--- src/rtl/dm_responder.sv ---
// Data-memory responder with a fixed wait-state count and a stall/done/err handshake
// toward a pipelined core's MEM stage.
module dm_responder #(
    parameter int ADDR_W      = 6,
    parameter int WAIT_CYCLES = 2
) (
    input  logic        clk,
    input  logic        rst,
    input  logic        MemRead,
    input  logic        MemWrite,
    input  logic [31:0] addr,
    input  logic [31:0] data,
    output logic [31:0] DM_data,
    output logic        busy,
    output logic        done,
    output logic        err
);

    localparam int DEPTH = 2 ** ADDR_W;
    localparam logic [3:0] CNT_INIT = (WAIT_CYCLES > 0) ? 4'(WAIT_CYCLES - 1) : 4'd0;

    typedef enum logic [1:0] {IDLE, WAIT, RESP} state_t;

    state_t      state_reg, state_next;
    logic [3:0]  cnt_reg, cnt_next;
    logic [31:0] addr_reg;
    logic [31:0] data_reg;
    logic        rd_reg;
    logic        wr_reg;
    logic        err_flag_reg;
    logic [31:0] dm_data_reg;

    logic [31:0] mem [DEPTH];
    logic [DEPTH-1:0] valid_reg;

    logic              req;
    logic              enter_resp;
    logic [31:0]       op_addr;
    logic [31:0]       op_data;
    logic              op_rd;
    logic              op_wr;
    logic [ADDR_W-1:0] op_idx;
    logic              op_err;
    logic              mem_we;
    logic              rd_load;

    assign req = MemRead | MemWrite;

    always_ff @(posedge clk) begin
        if (rst) begin
            state_reg <= IDLE;
            cnt_reg   <= 4'd0;
        end else begin
            state_reg <= state_next;
            cnt_reg   <= cnt_next;
        end
    end

    always_comb begin
        state_next = state_reg;
        cnt_next   = cnt_reg;
        case (state_reg)
            IDLE: begin
                if (req) begin
                    if (WAIT_CYCLES == 0) begin
                        state_next = RESP;
                    end else begin
                        state_next = WAIT;
                        cnt_next   = CNT_INIT;
                    end
                end
            end
            WAIT: begin
                if (cnt_reg == 4'd0) begin
                    state_next = RESP;
                end else begin
                    cnt_next = cnt_reg - 4'd1;
                end
            end
            RESP:    state_next = IDLE;
            default: state_next = IDLE;
        endcase
    end

    // With no wait states the access happens on the accept edge itself, so the
    // live inputs stand in for the captured request while still in IDLE.
    assign op_addr = (state_reg == IDLE) ? addr     : addr_reg;
    assign op_data = (state_reg == IDLE) ? data     : data_reg;
    assign op_rd   = (state_reg == IDLE) ? MemRead  : rd_reg;
    assign op_wr   = (state_reg == IDLE) ? MemWrite : wr_reg;
    assign op_idx  = op_addr[ADDR_W+1:2];

    assign op_err = (op_addr[1:0] != 2'b00)
                  | (|op_addr[31:ADDR_W+2])
                  | (op_rd & op_wr);

    assign enter_resp = !rst && (state_reg != RESP) && (state_next == RESP);
    assign mem_we     = enter_resp && op_wr && !op_err;
    assign rd_load    = enter_resp && op_rd && !op_err;

    always_ff @(posedge clk) begin
        if (rst) begin
            addr_reg     <= 32'd0;
            data_reg     <= 32'd0;
            rd_reg       <= 1'b0;
            wr_reg       <= 1'b0;
            err_flag_reg <= 1'b0;
        end else begin
            if (state_reg == IDLE && req) begin
                addr_reg <= addr;
                data_reg <= data;
                rd_reg   <= MemRead;
                wr_reg   <= MemWrite;
            end
            if (enter_resp) begin
                err_flag_reg <= op_err;
            end
        end
    end

    // Storage array has no reset; per-word valid bits make a reset read back as zero.
    always_ff @(posedge clk) begin
        if (mem_we) begin
            mem[op_idx] <= op_data;
        end
    end

    generate
        for (genvar gi = 0; gi < DEPTH; gi++) begin : g_valid
            always_ff @(posedge clk) begin
                if (rst) begin
                    valid_reg[gi] <= 1'b0;
                end else if (mem_we && op_idx == ADDR_W'(gi)) begin
                    valid_reg[gi] <= 1'b1;
                end
            end
        end
    endgenerate

    always_ff @(posedge clk) begin
        if (rst) begin
            dm_data_reg <= 32'd0;
        end else if (rd_load) begin
            dm_data_reg <= valid_reg[op_idx] ? mem[op_idx] : 32'd0;
        end
    end

    assign DM_data = dm_data_reg;
    assign busy    = !rst && ((state_reg == IDLE && req) || state_reg == WAIT);
    assign done    = (state_reg == RESP);
    assign err     = (state_reg == RESP) && err_flag_reg;

endmodule

--- config.mk ---
export PLATFORM = asap7
export DESIGN_NAME = dm_responder
export DESIGN_NICKNAME = d
export VERILOG_FILES = /design/src/rtl/dm_responder.sv
export SDC_FILE = /design/constraint.sdc
export NUM_CORES = 2
export LEC_CHECK = 0
export CAP_MARGIN = 30
export CORE_MARGIN = 1
export CORE_UTILIZATION = 40
export CORNER = BC
export DETAILED_ROUTE_END_ITERATION = 6
export DONT_BUFFER_PORTS = 1
export HOLD_SLACK_MARGIN = 12.0
export SLEW_MARGIN = 5
export SYNTH_ARGS = -nofsm -noshare
export SYNTH_HDL_FRONTEND = slang
export SYNTH_SLANG_ARGS = --single-unit
--- constraint.sdc ---
# times in ps, capacitances in fF
create_clock -name clk -period 390 [get_ports clk]
set_input_delay 19.5 -clock clk [delete_from_list [all_inputs] [get_ports clk]]
set_output_delay 19.5 -clock clk [all_outputs]
set_load 0.5 [all_outputs]
==> impl.org <==
** Global routing
- Overall Global Routing Usage :: a little over a tenth
- Number of global-route vias before repair :: 82500
- Wire length of the first global-routing pass :: 51100 um
- Remaining global-route overflow :: 0
- Largest net degree at the start of global routing :: between 60 and 70

** Critical path
- Data required time at the worst endpoint :: 463 ps
- Maximum fanout along the worst path :: between 40 and 50
- By startpoint and endpoint, the worst setup path is classified as reg -> reg.
- Setup crit end kind :: register
- R2R setup slack :: -1 ps
- Data arrives at the worst endpoint at 464 ps.
- Start of the worst register-to-register path :: state_reg[0]$_SDFF_PP0_
- Measured in cells, the most critical reg-to-reg path has a length of 11.
- The endpoint identified for the worst register-to-register timing path is mem[10][6]$_DFFE_PP_.
- STA classifies the critical path startpoint as a register.

** STA
- Measured against its own limit, the worst slew margin works out to 10.6%.
- Setup slack on the critical path of the routed design comes to -1.20 ps.
- Setup repair after global routing missed its margin :: yes
- Worst Skew :: 14.3 ps
- The hold violation total from the final report came to 0.
- Actual slew at the worst max-slew pin :: about 290 ps
- Static timing analysis puts the maximum clock frequency at 2.56 GHz.
- In the finished design, the share of the clock period the worst path needs comes to 100%.
- The number of max-slew violations in the final report came to 0.
- Minimum clock period :: 391 ps
- Final setup vio count :: 2
- Across all hold checks on the routed design, the worst slack comes to 38.6 ps.
- Final TNS setup :: -2.30 ps

** Synthesis
- Asr flop ratio synth :: 0%
- Area fraction of the dominant cell type after synthesis :: 46.4%
- Averaged over all synthesized cells, the footprint is 0.144 um^2.
- Yosys synthesis warning count :: 1
- Number of distinct library cells after synthesis :: 31
- Synth Flop Type :: DFFHQNx1_ASAP7_75t_R
- Top cell type by total area after synthesis :: DFFHQNx1_ASAP7_75t_R
- Synthesized flop and latch total :: 2217
- After technology mapping, the gate count stands at 9688.
- By area the synthesized netlist is led by DFFHQNx1_ASAP7_75t_R (46%), OA21x2_ASAP7_75t_R (15%), NAND2x1_ASAP7_75t_R (14%).
- Seq/Total Area, Yosys :: 46.4%
- Syn nets :: 9756
- In this run the cell area of the synthesized design comes to 0.00139 mm^2.

** Outcome
- The final reports fail on negative setup slack.
- The run finished, with violations left.

** Clock tree
- The H-tree was split into 3 levels.
- Later-pin clock latency in the skew report :: a little under 100 ps
- Clock buffers created by TritonCTS :: around 110
- TritonCTS built the clock tree.
- The clock drives 2217 sinks.
- Clk buf depth :: 3
- CTS placed an instance of BUFx16f_ASAP7_75t_R at the clock tree root.
- Clock-pin slew on the worst setup and hold paths :: 14 ps

** Routing
- For this run, the detailed router's first-pass iteration total came to 5.
- For this block, the via count after detailed routing is 93700.
- Once detail routing completed, the nets flagged for antenna violations numbered 0.
- In the routed layout, each cell is associated on average with a via count of between 8 and 9.
- Final routed wirelength across all metal layers :: 35300 um
- DRC violation total after the first TritonRoute iteration :: 1868
- Routed wirelength normalized by instance count :: 3.30 um
- After detailed routing, the number of remaining DRC violations is 0.

** Floorplanning
- The floorplan has 218 rows.
- Area of the die :: 0.00373 mm^2
- Placeable Area :: approximately 0.0035 mm^2
- Pin placement for this block handled around 100 I/O pins.
- Height of the die :: ~60 um
- Initial Utilization :: 40.2%
- Width of the die :: 61.0 um

** Placed design
- Post-placement worst setup slack :: 22.8 ps
- Placed cells :: 9823
- Buffers placed on the I/O ports in this run total 0.
- Routability-driven placement finished with a final weighted congestion of 0.573.
- Half-perimeter wire length of the detailed placement result :: 22300 um

** Worst hold path
- Worst Hold Path Cells :: 1
- Terminating pin of the worst hold path :: valid_reg[57]$_SDFFE_PP0P_
- Path type of the worst min-delay path :: reg -> reg
- The startpoint identified for the worst hold timing path is valid_reg[57]$_SDFFE_PP0P_.

** Layout
- The net count of the finished layout is 10000.
- Fraction of final layout cells with drive strength greater than 1 :: 47.3%
- The library cell used most frequently in the layout, excluding fill and tap cells, is DFFHQNx1_ASAP7_75t_R.
- Count of inserted antenna diode cells :: 0
- After filler insertion, the fill cell instance count of the layout stands at 15400.
- For this run, the number of standard cells in the final layout without fillers is between 10000 and 15000.
- Leading cell types in the layout, fill and taps excluded :: DFFHQNx1_ASAP7_75t_R (2217), NAND2x1_ASAP7_75t_R (2155), OA21x2_ASAP7_75t_R (2091)
- Syn-to-layout area delta :: 8.06%
- The register with the most flip-flops in the layout has 2048 of them.

** Power and ir drop
- Leakage power of the design :: 1050 nW
- Maximum resistive drop on vdd :: 8.75 mV
- Power spread over the standard cell area amounts to 14200 mW/mm^2.
- Post-layout power :: between 20 and 25 mW

** Job
- Maximum Capacitance Violations :: 0
## worst max path at each step
stage / start / to / cells after the start
2_1_floorplan: state_reg[0]$_SDFF_PP0_ / mem[9][0]$_DFFE_PP_ / 12
3_3_place_gp: state_reg[1]$_SDFF_PP0_ / DM_data[30]$_SDFFE_PP0P_ / 11
6_report: state_reg[0]$_SDFF_PP0_ / mem[10][6]$_DFFE_PP_ / 11
3_5_place_dp: state_reg[1]$_SDFF_PP0_ / DM_data[25]$_SDFFE_PP0P_ / 11
4_1_cts: state_reg[0]$_SDFF_PP0_ / mem[55][8]$_DFFE_PP_ / 12
5_1_grt: state_reg[0]$_SDFF_PP0_ / DM_data[12]$_SDFFE_PP0P_ / 12
## area by class of cell
class | instances | area [um^2] | share of cell area (%)
clock buffer | 177 | 64.1 | 4.26
inverter | 47 | 2.06 | 0.136
multi-input combinational | 6383 | 663 | 44.0
sequential | 2217 | 646 | 42.9
clock inverter | 34 | 5.12 | 0.340
timing repair buffer | 1198 | 106 | 7.04
tap | 656 | 19.1 | 1.27
## metal layers
| metal | wire length [um] | track usage, % | part of all wire, % |
|---|---|---|---|
| M4 | 2940 | 1.87 | 8.3 |
| M5 | 530 | 1.18 | 1.5 |
| M3 | 17100 | 22.3 | 48 |
| M7 | 4 | 0.0117 | 0.011 |
| M6 | 1 | 0 | 0.0028 |
| M2 | 14700 | 27.5 | 42 |
## critical path, stage by stage (launching register included)
cell                  delay [ps]
DFFHQNx1_ASAP7_75t_R          46
NAND2x2_ASAP7_75t_R           27
AND4x1_ASAP7_75t_R            26
AO32x1_ASAP7_75t_R            23
BUFx2_ASAP7_75t_R             17
NAND3x1_ASAP7_75t_R            9
BUFx3_ASAP7_75t_R             16
OR3x2_ASAP7_75t_R             40
OR3x2_ASAP7_75t_R             38
BUFx6f_ASAP7_75t_R            21
NAND2x1_ASAP7_75t_R           26
OA21x2_ASAP7_75t_R            19
## report_power, final
| part | switching [mW] | total [mW] | internal [mW] |
|---|---|---|---|
| Combinational | 2.49 | 4.59 | 2.09 |
| Clock | 3.22 | 8.22 | 5.00 |
| Sequential | 0.0344 | 8.61 | 8.58 |
## cells in the mapped netlist, types with 3 or more instances
cell                  instances
NAND2x1_ASAP7_75t_R        2160
AOI21x1_ASAP7_75t_R          66
INVx1_ASAP7_75t_R            47
BUFx3_ASAP7_75t_R           138
OAI22x1_ASAP7_75t_R          97
OA21x2_ASAP7_75t_R         2091
BUFx2_ASAP7_75t_R           816
BUFx6f_ASAP7_75t_R           64
OAI21x1_ASAP7_75t_R           3
AO21x1_ASAP7_75t_R          517
NOR2x1_ASAP7_75t_R           39
OA33x2_ASAP7_75t_R            8
OA211x2_ASAP7_75t_R          98
OR4x1_ASAP7_75t_R             4
BUFx4f_ASAP7_75t_R           22
DFFHQNx1_ASAP7_75t_R       2217
AND2x2_ASAP7_75t_R           10
AND3x1_ASAP7_75t_R            9
OA22x2_ASAP7_75t_R         1024
OR2x2_ASAP7_75t_R            41
OR3x1_ASAP7_75t_R            71
AND4x1_ASAP7_75t_R          135
## what timing repair did
item / CTS / global route
endpoints found under the setup margin: 0 / 18
hold buffers: 675 / 0
setup buffers: 0 / 3
hold endpoints to repair: 2203 / 0
## per-stage QoR
step | util, % | cell area, um^2
finish | 43.4 | 1510
global placement | 40.0 | 1390
detailed placement | 40.0 | 1390
CTS | 43.4 | 1510
global route | 43.4 | 1510
floorplan | - | 1390
## cell families after synthesis
family / share of synthesized area [%]
AND/OR/NAND/NOR: 15.7
AO/OA/AOI/OAI: 31.8
flip-flops: 46.4
buffers and inverters: 6.14
No activity file was read; power rests on OpenSTA's default activity.
